### config.mk
export PLATFORM = asap7
export DESIGN_NAME = led_blinker
export DESIGN_NICKNAME = d
export VERILOG_FILES = /design/src/rtl/led_blinker.sv
export SDC_FILE = /design/constraint.sdc
export NUM_CORES = 1
export LEC_CHECK = 0
export BUFFER_PORTS_ARGS = -buffer_cell BUFx2_ASAP7_75t_R
export CAP_MARGIN = 20
export CORE_MARGIN = 1.2
export CORE_UTILIZATION = 55
export CORNER = TC
export DETAILED_ROUTE_END_ITERATION = 7
export GPL_ROUTABILITY_DRIVEN = 1
export PLACE_DENSITY = 0.88
export SETUP_SLACK_MARGIN = 30.0
export SKIP_CTS_REPAIR_TIMING = 1
export SLEW_MARGIN = 20
export SYNTH_ARGS = -nofsm -noshare
export SYNTH_HDL_FRONTEND = slang
export SYNTH_SLANG_ARGS = --single-unit
### constraint.sdc
# times in ps, capacitances in fF
create_clock -name CLK -period 400 [get_ports CLK]
set_clock_uncertainty 5 [all_clocks]
set_input_delay 40 -clock CLK [delete_from_list [all_inputs] [get_ports CLK]]
set_output_delay 40 -clock CLK [all_outputs]
set_load 10 [all_outputs]
### src/rtl/led_blinker.sv
// led_blinker: multi-channel LED driver with blink, PWM and one-shot modes.
// A single-slot valid/ready port reprograms one channel at a time.
module led_blinker #(
  parameter int WIDTH    = 22,
  parameter int CHANNELS = 5,
  localparam int CW      = (CHANNELS > 1) ? $clog2(CHANNELS) : 1
) (
  input  logic                CLK,
  input  logic                RESETN,
  input  logic                EN,
  input  logic                CFG_VALID,
  output logic                CFG_READY,
  input  logic [CW-1:0]       CFG_CH,
  input  logic [1:0]          CFG_MODE,
  input  logic [WIDTH-1:0]    CFG_PERIOD,
  input  logic [WIDTH-1:0]    CFG_DUTY,
  output logic [CHANNELS-1:0] LED,
  output logic [CHANNELS-1:0] TICK
);

  typedef enum logic [1:0] {
    M_OFF   = 2'd0,
    M_BLINK = 2'd1,
    M_PWM   = 2'd2,
    M_ONE   = 2'd3
  } mode_e;

  // Default period makes each LED follow the MSB of a free-running counter.
  localparam logic [WIDTH-1:0] P_DEF = {1'b0, {(WIDTH-1){1'b1}}};
  localparam logic [WIDTH-1:0] ONE   = WIDTH'(1);

  logic r_ready;
  logic w_xfer;

  assign w_xfer    = CFG_VALID & r_ready;
  assign CFG_READY = r_ready;

  // Ready drops for exactly one cycle after every accepted transfer.
  always_ff @(posedge CLK or negedge RESETN) begin
    if (!RESETN) begin
      r_ready <= 1'b0;
    end else begin
      r_ready <= ~w_xfer;
    end
  end

  for (genvar g = 0; g < CHANNELS; g++) begin : g_ch
    mode_e            r_mode;
    logic [WIDTH-1:0] r_cnt;
    logic [WIDTH-1:0] r_per;
    logic [WIDTH-1:0] r_duty;
    logic             r_led;
    logic             w_sel;
    logic             w_act;
    logic             w_wrap;
    logic             w_led;

    assign w_sel  = w_xfer && (CFG_CH == CW'(g));
    assign w_act  = (r_mode != M_OFF);
    assign w_wrap = w_act & EN & (r_cnt == r_per);

    always_comb begin
      w_led = 1'b0;
      unique case (r_mode)
        M_PWM:          w_led = (r_cnt < r_duty);
        M_BLINK, M_ONE: w_led = r_led;
        default:        w_led = 1'b0;
      endcase
    end

    assign LED[g]  = w_led;
    assign TICK[g] = w_wrap;

    // A commit wins over a coincident wrap: no toggle, no one-shot end.
    always_ff @(posedge CLK or negedge RESETN) begin
      if (!RESETN) begin
        r_mode <= M_BLINK;
        r_cnt  <= '0;
        r_per  <= P_DEF;
        r_duty <= '0;
        r_led  <= 1'b0;
      end else if (w_sel) begin
        r_mode <= mode_e'(CFG_MODE);
        r_cnt  <= '0;
        r_per  <= CFG_PERIOD;
        r_duty <= CFG_DUTY;
        r_led  <= (CFG_MODE == M_ONE);
      end else if (EN && w_act) begin
        if (w_wrap) begin
          r_cnt <= '0;
          if (r_mode == M_BLINK) begin
            r_led <= ~r_led;
          end
          if (r_mode == M_ONE) begin
            r_led  <= 1'b0;
            r_mode <= M_OFF;
          end
        end else begin
          r_cnt <= r_cnt + ONE;
        end
      end
    end
  end

endmodule

==> impl_metrics.env, run 1 <==
export IMPL_fin_nets=2562
export IMPL_slowest_stage="DFFASRHQNx1"
export IMPL_routed_wl_m4_mm=1.15
export IMPL_period_share_pct=112
export IMPL_placed_area_sq_um=311
export IMPL_crit_arrival_ps=403
export IMPL_critPathBufInv=2
export IMPL_wl_mm=7.04
export IMPL_insertion_delay_ps=94
export IMPL_worst_slack_ps=-47.9
export IMPL_total_power_mw=3.43
export IMPL_ant_nets=0
export IMPL_fin_area_sq_um=334
export IMPL_hpwlAfterDp_mm=4.87
export IMPL_cts_made_buffers=19
export IMPL_drv_cap=0
export IMPL_worst_pin_slew_ps=219
export IMPL_hold_path_class="input port to flip-flop"
export IMPL_syn_inst=1951
export IMPL_die_area_sq_um=639
export IMPL_drive_gt1_share_pct=31.6
export IMPL_yosysTopAreaCell="DFFASRHQNx1"
export IMPL_yosysTopAreaCellShare_pct=45.6
export IMPL_gr_total_overflow=0
export IMPL_cpPeakStageDelay_ps=73
export IMPL_ir_worst_vdd_mv=4.07
export IMPL_cts_root_buffer="BUFx8"
export IMPL_path_clk_slew_ps=20
export IMPL_final_max_slew_violation_count=0
export IMPL_synthToLayoutAreaGrowth_pct=16.0
export IMPL_start_util_pct=55.7
export IMPL_min_period_ps=448
export IMPL_hold_ws_ps=-0.770
export IMPL_path_class="flip-flop to output port"
export IMPL_gp_congestion=0.603
export IMPL_worstPathRequired_ps=355
export IMPL_critical_path_max_fanout=5
export IMPL_crit_family="compound AO/OA/AOI/OAI gates"
export IMPL_ctsLongestPathBuffers=3
export IMPL_die_x_um=25.3
export IMPL_fmax_ghz=2.23
export IMPL_port_buffers=63
export IMPL_diodes=0
export IMPL_synth_area_leaders="DFFASRHQNx1, AO21x1, XNOR2x2"
export IMPL_synth_distinct_cells=38
export IMPL_cts_tree="built"
export IMPL_fp_dieH_um=25.3
export IMPL_core_sq_um=517
export IMPL_crit_path_end_kind="output port"
export IMPL_drc=0
export IMPL_grt_max_degree=94
export IMPL_first_iter_violations=753
export IMPL_setup_viol=10
export IMPL_grt_pass1_vias=17808
export IMPL_avgViaCountPerCell=7.89
export IMPL_yosysSeqAreaShare_pct=45.6
export IMPL_yosysMostFrequentCell="DFFASRHQNx1"
export IMPL_clock_sinks=346
export IMPL_async_flop_share_pct=100
export IMPL_ios=64
export IMPL_grt_pass1_wl_mm=9.90
export IMPL_power_density_nw_per_um2=10300
export IMPL_ys_ff_latch=346
export IMPL_synth_top_cells_by_count="DFFASRHQNx1, AO21x1, NOR2x1"
export IMPL_synthesis_area_sq_um=288
export IMPL_crit_chain="INVx1, OA211x2, OA211x2, AO221x1, AO21x1, AO221x1, AOI22x1, BUFx6f"
export IMPL_synth_warning_count=1
export IMPL_grt_use_total_pct=12.1
export IMPL_routed_via_count=21211
export IMPL_firstDrtPassIters=4
export IMPL_status="finished, violations left"
export IMPL_m3_length_mm=3.74
export IMPL_slew_headroom_pct=31.5
export IMPL_wl_m2_mm=1.94
export IMPL_violations="hold timing, setup timing"
export IMPL_fp_row_count=84
export IMPL_synth_ff_type="DFFASRHQNx1"
export IMPL_hold_violations=4
export IMPL_start_kind="flip-flop"
export IMPL_htree_num_levels=1
export IMPL_rsz0062_at_grt="true"
export IMPL_syn_avg_cell_area_sq_um=0.148
export IMPL_detail_route_wl_per_cell_um=2.62
export IMPL_place_ws_ps=25.7
export IMPL_power_leakage_nw=231
power breakdown:
part | switching, mW | internal, mW | total [mW]
logic | 0.548 | 0.760 | 1.31
clock network | 0.374 | 0.367 | 0.741
registers | 0.239 | 1.14 | 1.38
worst min-delay path: cells and delay by family:
family	cells	cell delay (ps)
AO/OA/AOI/OAI	1	27
buffers and inverters	2	43
flip-flops by register name, summed over array words and instances (netlist names):
signal       cells
g_ch.r_cnt     110
g_ch.r_duty    110
g_ch.r_per     110
g_ch.r_mode     10
g_ch.r_led       5
CFG_READY        1
metal layers:
layer / vias up / global-route usage (%) / share of wire, %
M3: 2123 / 26.7 / 53
M1: 7361 / - / -
M4: 187 / 2.41 / 16
M7: - / 0 / 0
M5: 2 / 2.47 / 2.9
M2: 11538 / 27.3 / 28
M6: 0 / 0 / 0
stage by stage:
stage	setup TNS (ps)	util (%)	instances
after floorplan	0	-	2296
after global placement	0	60.1	2479
after detailed placement	0	60.1	2479
after CTS	-534	61.6	2513
after global routing	-344	64.6	2690
final	-268	64.6	2690
final timing paths:
check	end	start	cells after the start	slack [ps]
max reg2reg	g_ch[3].r_cnt[12]	g_ch[3].r_cnt[6]	8	25
min	g_ch[2].r_duty[7]	CFG_DUTY[7]	3	-0.8
max in group asynchronous	g_ch[3].r_per[4]	RESETN	5	201
min reg2reg	g_ch[4].r_duty[0]	g_ch[4].r_duty[0]	2	67
min in group asynchronous	g_ch[2].r_cnt[1]	RESETN	4	2
max	LED[4]	g_ch[4].r_cnt[3]	8	-48
layout make-up:
cell class	count	area (sq um)
tie cells	346	15.1
flip-flops and latches	346	131
inverters	170	7.48
well taps	168	4.90
clock inverters	8	0.846
clock buffers	26	6.81
fillers	2188	183
repair buffers	313	27.0
multi-input cells	1313	141
cells in the final DEF (no fill, tap or decap), types with 67 or more instances in the layout:
| cell | count |
|---|---|
| DFFASRHQNx1 | 346 |
| OR3x1 | 76 |
| AND2x2 | 121 |
| NOR2x1 | 172 |
| AO21x1 | 277 |
| XNOR2x2 | 131 |
| AND3x1 | 67 |
| XOR2x2 | 74 |
| BUFx3 | 132 |
| INVx1 | 168 |
| TIEHIx1 | 346 |
| BUFx2 | 154 |
cell families (layout without fill, tap and decap cells):
logic type,count (synthesis),after routing,synth area share [%]
DFF,346,346,45.6
buffers and inverters,291,517,5.72
other,1,346,0.0152
xor gates and xnor gates,209,209,11.7
adders and majority gates,25,25,1.14
AOI/OAI and AO/OA,447,447,15.8
and+or+nand+nor,632,632,20.1
Power figures use the tool's default switching activity.
==> inputs of run 2 (changes only) <==
==> constraint.sdc (replaced) <==
# times in ps, capacitances in fF
create_clock -name CLK -period 400 [get_ports CLK]
set_clock_uncertainty 5 [all_clocks]
set_input_delay 40 -clock CLK [delete_from_list [all_inputs] [get_ports CLK]]
set_output_delay 40 -clock CLK [all_outputs]
set_load 5 [all_outputs]
==> run 2 against run 1 <==
Critical path type unchanged. Sequential share of layout area fell by 0.42 points. Register-to-register slack got worse by 6 ps. Die area did not move. The run ends with setup timing unresolved. Sequential power barely moved. Critical endpoint unchanged.
==> impl_metrics.env, run 2 (synthesized netlist as in run 1, its figures left out) <==
export IMPL_crit_path_end_kind="output port"
export IMPL_worst_pin_slew_ps=196
export IMPL_violations="setup timing"
export IMPL_ant_nets=0
export IMPL_detail_route_wl_per_cell_um=2.65
export IMPL_slowest_stage="DFFASRHQNx1"
export IMPL_gp_congestion=0.620
export IMPL_insertion_delay_ps=94
export IMPL_clock_sinks=346
export IMPL_synthToLayoutAreaGrowth_pct=17.3
export IMPL_period_share_pct=110
export IMPL_fill_cells=2071
export IMPL_ir_worst_vdd_mv=4.76
export IMPL_crit_family="compound AO/OA/AOI/OAI gates"
export IMPL_crit_arrival_ps=395
export IMPL_wl_mm=7.21
export IMPL_layout_common_cells="DFFASRHQNx1, TIEHIx1, AO21x1"
export IMPL_start_kind="flip-flop"
export IMPL_fp_row_count=84
export IMPL_die_area_sq_um=639
export IMPL_fmax_ghz=2.27
export IMPL_htree_num_levels=1
export IMPL_top_regs="g_ch.r_cnt (110), g_ch.r_duty (110), g_ch.r_per (110)"
export IMPL_m2_usage_pct=27.6
export IMPL_startpoint="g_ch[4].r_cnt[3]"
export IMPL_ios=64
export IMPL_fp_dieH_um=25.3
export IMPL_hold_violations=0
export IMPL_path_clk_slew_ps=20
export IMPL_m3_usage_pct=27.0
export IMPL_drc=0
export IMPL_rsz0062_at_grt="true"
export IMPL_setup_viol=10
export IMPL_regToRegSetupSlack_ps=18
export IMPL_first_iter_violations=693
export IMPL_grt_use_total_pct=12.3
export IMPL_cpPeakStageDelay_ps=73
export IMPL_port_buffers=63
export IMPL_grt_most_used_layer="M2"
export IMPL_hold_path_class="input port to flip-flop"
export IMPL_hold_ws_ps=0.836
export IMPL_crit_chain="INVx1, OA211x2, OA211x2, AO221x1, AO21x1, AO221x1, AOI22x1, BUFx3"
export IMPL_fin_nets=2595
export IMPL_hpwlAfterDp_mm=4.88
export IMPL_cts_root_buffer="BUFx8"
export IMPL_critical_path_max_fanout=5
export IMPL_power_density_nw_per_um2=10300
export IMPL_start_util_pct=55.7
export IMPL_die_x_um=25.3
export IMPL_use_m4_pct=2.92
export IMPL_drive_gt1_share_pct=32.7
export IMPL_min_delay_start="CFG_DUTY[18]"
export IMPL_grt_pass1_vias=17902
export IMPL_drv_cap=0
export IMPL_grt_max_degree=91
export IMPL_diodes=0
export IMPL_cts_made_buffers=20
export IMPL_worstPathRequired_ps=355
export IMPL_worst_slack_ps=-40.1
export IMPL_routed_via_count=21697
export IMPL_path_class="flip-flop to output port"
export IMPL_final_max_slew_violation_count=0
export IMPL_ctsLongestPathBuffers=3
export IMPL_slew_headroom_pct=38.7
export IMPL_status="finished, violations left"
export IMPL_min_period_ps=440
export IMPL_power_leakage_nw=236
export IMPL_r2r_start="g_ch[3].r_cnt[9]"
export IMPL_critPathBufInv=2
export IMPL_firstDrtPassIters=5
export IMPL_avgViaCountPerCell=7.97
export IMPL_cts_tree="built"
export IMPL_tns_ps=-246
export IMPL_grt_pass1_wl_mm=10.0
export IMPL_core_sq_um=517
export IMPL_gr_total_overflow=0
[run 2: layout make-up]
cell class,count,area (sq um),share of cell area (%)
clock buffer,24,6.75,2.00
clock inverter,12,2.14,0.635
inverter,170,7.54,2.23
multi-input combinational,1313,140,41.6
sequential,346,131,38.8
tap,168,4.90,1.45
tie,346,15.1,4.48
timing repair buffer,345,29.7,8.78
[run 2: per-stage QoR]
| stage | cells | utilization, % | area (sq um) | worst slack, ps | power, mW |
|---|---|---|---|---|---|
| after floorplan | 2296 | - | 303 | 23.4 | 2.40 |
| after global placement | 2481 | 60.1 | 311 | 32.3 | 2.57 |
| after detailed placement | 2481 | 60.1 | 311 | 24.8 | 2.60 |
| after CTS | 2517 | 61.9 | 320 | -55.0 | 3.36 |
| after global routing | 2724 | 65.3 | 338 | -52.9 | 3.55 |
| final | 2724 | 65.3 | 338 | -40.1 | 3.47 |
[run 2: worst paths after layout]
check,to,depth (start not counted)
worst max-delay path,LED[4],8
worst min-delay path,g_ch[3].r_duty[18],3
worst max register to register,g_ch[3].r_cnt[21],8
worst min register to register,g_ch[4].r_duty[0],2
max in group asynchronous,g_ch[2].r_per[13],5
min in group asynchronous,g_ch[2].r_duty[18],5
[run 2: worst reg2reg max path: stages, from the launching register on]
cell and delay [ps]:
DFFASRHQNx1 80, BUFx3 33, BUFx6f 18, OR4x1 43
OR4x1 45, OR4x1 49, OR3x1 36, OR4x1 37
AOI21x1 14
[run 2: where the power goes]
group | total, mW | leakage, nW | switching [mW] | internal (mW)
Sequential | 1.38 | 58.1 | 0.236 | 1.14
Combinational | 1.32 | 166 | 0.549 | 0.775
Clock | 0.771 | 12.2 | 0.396 | 0.375
Total | 3.47 | 236 | 1.18 | 2.29
[run 2: routing by layer]
| layer | vias up | share of wire [%] | wire length [um] |
|---|---|---|---|
| M1 | 7430 | - | - |
| M2 | 11840 | 27 | 1960 |
| M3 | 2224 | 53 | 3800 |
| M4 | 197 | 17 | 1260 |
| M5 | 6 | 2.6 | 189 |
| M6 | 0 | 0.14 | 10 |
| M7 | - | 0 | 0 |
==> inputs of run 3 (changes only) <==
--- a/config.mk
+++ b/config.mk
@@ -5,14 +5,15 @@
 export SDC_FILE = /design/constraint.sdc
 export NUM_CORES = 1
 export LEC_CHECK = 0
-export BUFFER_PORTS_ARGS = -buffer_cell BUFx2_ASAP7_75t_R
+export ABC_AREA = 1
 export CAP_MARGIN = 20
 export CORE_MARGIN = 1.2
 export CORE_UTILIZATION = 55
 export CORNER = TC
 export DETAILED_ROUTE_END_ITERATION = 7
+export DONT_BUFFER_PORTS = 1
 export GPL_ROUTABILITY_DRIVEN = 1
-export PLACE_DENSITY = 0.88
+export PLACE_DENSITY = 0.87
 export SETUP_SLACK_MARGIN = 30.0
 export SKIP_CTS_REPAIR_TIMING = 1
 export SLEW_MARGIN = 20
==> run 3 against run 2 <==
Critical path type unchanged. Routed wire length is 14% higher. Via count is 12% higher. Highest routed layer unchanged. Combinational power is 44% higher. First-iteration DRC count is 1.7% lower. Sequential share of layout area is 4.6 points lower. Sequential power is 9% higher. Synthesized cell count is 27% higher. The flow finishes with violations (hold timing). Largest cell class unchanged. Core utilization is 1.3 points lower. Total power is 20% higher.
==> impl_metrics.env, run 3 <==
export IMPL_critical_path_max_fanout=5
export IMPL_status="finished, violations left"
export IMPL_ant_nets=0
export IMPL_fp_dieH_um=27.1
export IMPL_cts_tree="built"
export IMPL_drc=0
export IMPL_diodes=0
export IMPL_ys_ff_latch=346
export IMPL_crit_chain="BUFx3, XNOR2x2, AND3x1, NAND2x1, NOR2x1, NAND2x1, OAI21x1, OAI21x1"
export IMPL_firstDrtPassIters=4
export IMPL_drive_gt1_share_pct=23.6
export IMPL_use_m4_pct=3.32
export IMPL_slowest_stage="DFFASRHQNx1"
export IMPL_drv_cap=0
export IMPL_regArea_sq_um=131
export IMPL_fill_cells=2575
export IMPL_die_area_sq_um=735
export IMPL_syn_inst=2486
export IMPL_avgViaCountPerCell=7.49
export IMPL_ctsLongestPathBuffers=3
export IMPL_synthesis_area_sq_um=336
export IMPL_grt_max_degree=91
export IMPL_htree_num_levels=1
export IMPL_yosysTopAreaCellShare_pct=39.1
export IMPL_yosysTopAreaCell="DFFASRHQNx1"
export IMPL_grt_pass1_vias=20391
export IMPL_syn_avg_cell_area_sq_um=0.135
export IMPL_cts_made_buffers=20
export IMPL_synth_top_cells_by_count="NOR2x1, DFFASRHQNx1, NAND2x1"
export IMPL_hpwlAfterDp_mm=5.66
export IMPL_async_flop_share_pct=100
export IMPL_detail_route_wl_per_cell_um=2.53
export IMPL_first_iter_violations=681
export IMPL_synth_warning_count=1
export IMPL_hold_ws_ps=-1.85
export IMPL_power_leakage_nw=262
export IMPL_cts_root_buffer="BUFx8"
export IMPL_synthToLayoutAreaGrowth_pct=14.1
export IMPL_gp_congestion=0.631
export IMPL_worst_pin_slew_ps=245
export IMPL_period_share_pct=97.9
export IMPL_wl_mm=8.24
export IMPL_synth_ff_type="DFFASRHQNx1"
export IMPL_ios=64
export IMPL_start_kind="flip-flop"
export IMPL_violations="hold timing"
export IMPL_gr_total_overflow=0
export IMPL_crit_path_end_kind="output port"
export IMPL_multi_input_area_sq_um=183
export IMPL_fmax_ghz=2.55
export IMPL_worstPathRequired_ps=355
export IMPL_die_x_um=27.1
export IMPL_routed_via_count=24352
export IMPL_grt_use_total_pct=12.2
export IMPL_path_clk_slew_ps=22
export IMPL_cpPeakStageDelay_ps=67
export IMPL_tns_ps=0
export IMPL_grt_pass1_wl_mm=11.3
export IMPL_core_sq_um=598
export IMPL_m2_usage_pct=26.9
export IMPL_crit_arrival_ps=347
export IMPL_yosysSeqAreaShare_pct=39.1
export IMPL_rsz0062_at_grt="true"
export IMPL_final_common_cell="NOR2x1"
export IMPL_clock_sinks=346
export IMPL_hold_path_class="input port to flip-flop"
export IMPL_ir_worst_vdd_mv=4.17
export IMPL_fin_nets=3113
export IMPL_fp_row_count=90
export IMPL_insertion_delay_ps=95
export IMPL_layout_common_cells="NOR2x1, DFFASRHQNx1, TIEHIx1"
export IMPL_start_util_pct=56.1
export IMPL_grt_most_used_layer="M2"
export IMPL_worst_slack_ps=8.34
export IMPL_min_period_ps=392
export IMPL_m3_usage_pct=26.4
export IMPL_slew_headroom_pct=23.4
export IMPL_synth_area_leaders="DFFASRHQNx1, NOR2x1, NAND2x1"
export IMPL_setup_viol=0
export IMPL_synth_distinct_cells=40
export IMPL_top_regs="g_ch.r_cnt (110), g_ch.r_duty (110), g_ch.r_per (110)"
export IMPL_place_ws_ps=48.0
export IMPL_fin_util_pct=64.0
export IMPL_hold_violations=5
export IMPL_final_max_slew_violation_count=0
export IMPL_path_class="flip-flop to output port"
export IMPL_port_buffers=0
export IMPL_yosysMostFrequentCell="NOR2x1"
export IMPL_power_density_nw_per_um2=10900
==> run 3: routing by layer <==
| layer | share of wire (%) | routed length (um) |
|---|---|---|
| M3 | 53 | 4370 |
| M6 | 0.024 | 2 |
| M2 | 29 | 2380 |
| M4 | 15 | 1280 |
| M7 | 0 | 0 |
| M5 | 2.6 | 211 |
==> run 3: critical path: cells and delay by family (launching register included) <==
family          cells  cell delay [ps]
simple gates        4               69
flops               1               67
compound gates      2               45
xor+xnor            1               37
buf+inv             1               31
==> run 3: kinds of logic after synthesis <==
logic type	share of synthesized area (%)
DFF	39.1
and+or+nand+nor	28.6
xor gates and xnor gates	9.94
AOI/OAI and AO/OA	14.6
other	0.0130
buffers and inverters	6.67
adders and majority gates	1.09
==> run 3: report_power, final <==
part | internal [mW] | switching [mW]
Sequential | 1.19 | 0.324
Combinational | 0.953 | 0.948
Clock | 0.403 | 0.364
Total | 2.54 | 1.64
==> run 3: final timing paths <==
path	startpoint	to	slack [ps]	depth (start not counted)
min in group asynchronous	RESETN	g_ch[4].r_cnt[10]	0.1	4
setup / recovery	g_ch[4].r_cnt[17]	LED[4]	8	8
setup reg to reg	CFG_READY	g_ch[3].r_mode[1]	32	9
max in group asynchronous	RESETN	g_ch[0].r_mode[0]	243	4
hold reg to reg	g_ch[3].r_mode[1]	g_ch[3].r_mode[1]	65	1
hold / removal	CFG_DUTY[18]	g_ch[3].r_duty[18]	-2	3
==> run 3: layout make-up <==
| type | count | area share [%] |
|---|---|---|
| timing repair buffer | 328 | 7.23 |
| tap | 180 | 1.37 |
| tie | 346 | 3.95 |
| multi-input combinational | 1731 | 47.7 |
| clock inverter | 4 | 0.0800 |
| sequential | 346 | 34.2 |
| inverter | 287 | 3.39 |
| clock buffer | 29 | 1.99 |
==> run 3: per-stage QoR <==
| step | hold slack, ps | area, sq um | std cells | power, mW |
|---|---|---|---|---|
| floorplan | 8.33 | 351 | 2831 | 3.05 |
| global placement | 36.3 | 352 | 2938 | 3.18 |
| CTS | -64.0 | 359 | 2971 | 3.97 |
| detailed placement | 36.7 | 352 | 2938 | 3.22 |
| finish | -1.85 | 383 | 3251 | 4.18 |
| global route | -1.07 | 383 | 3251 | 4.28 |
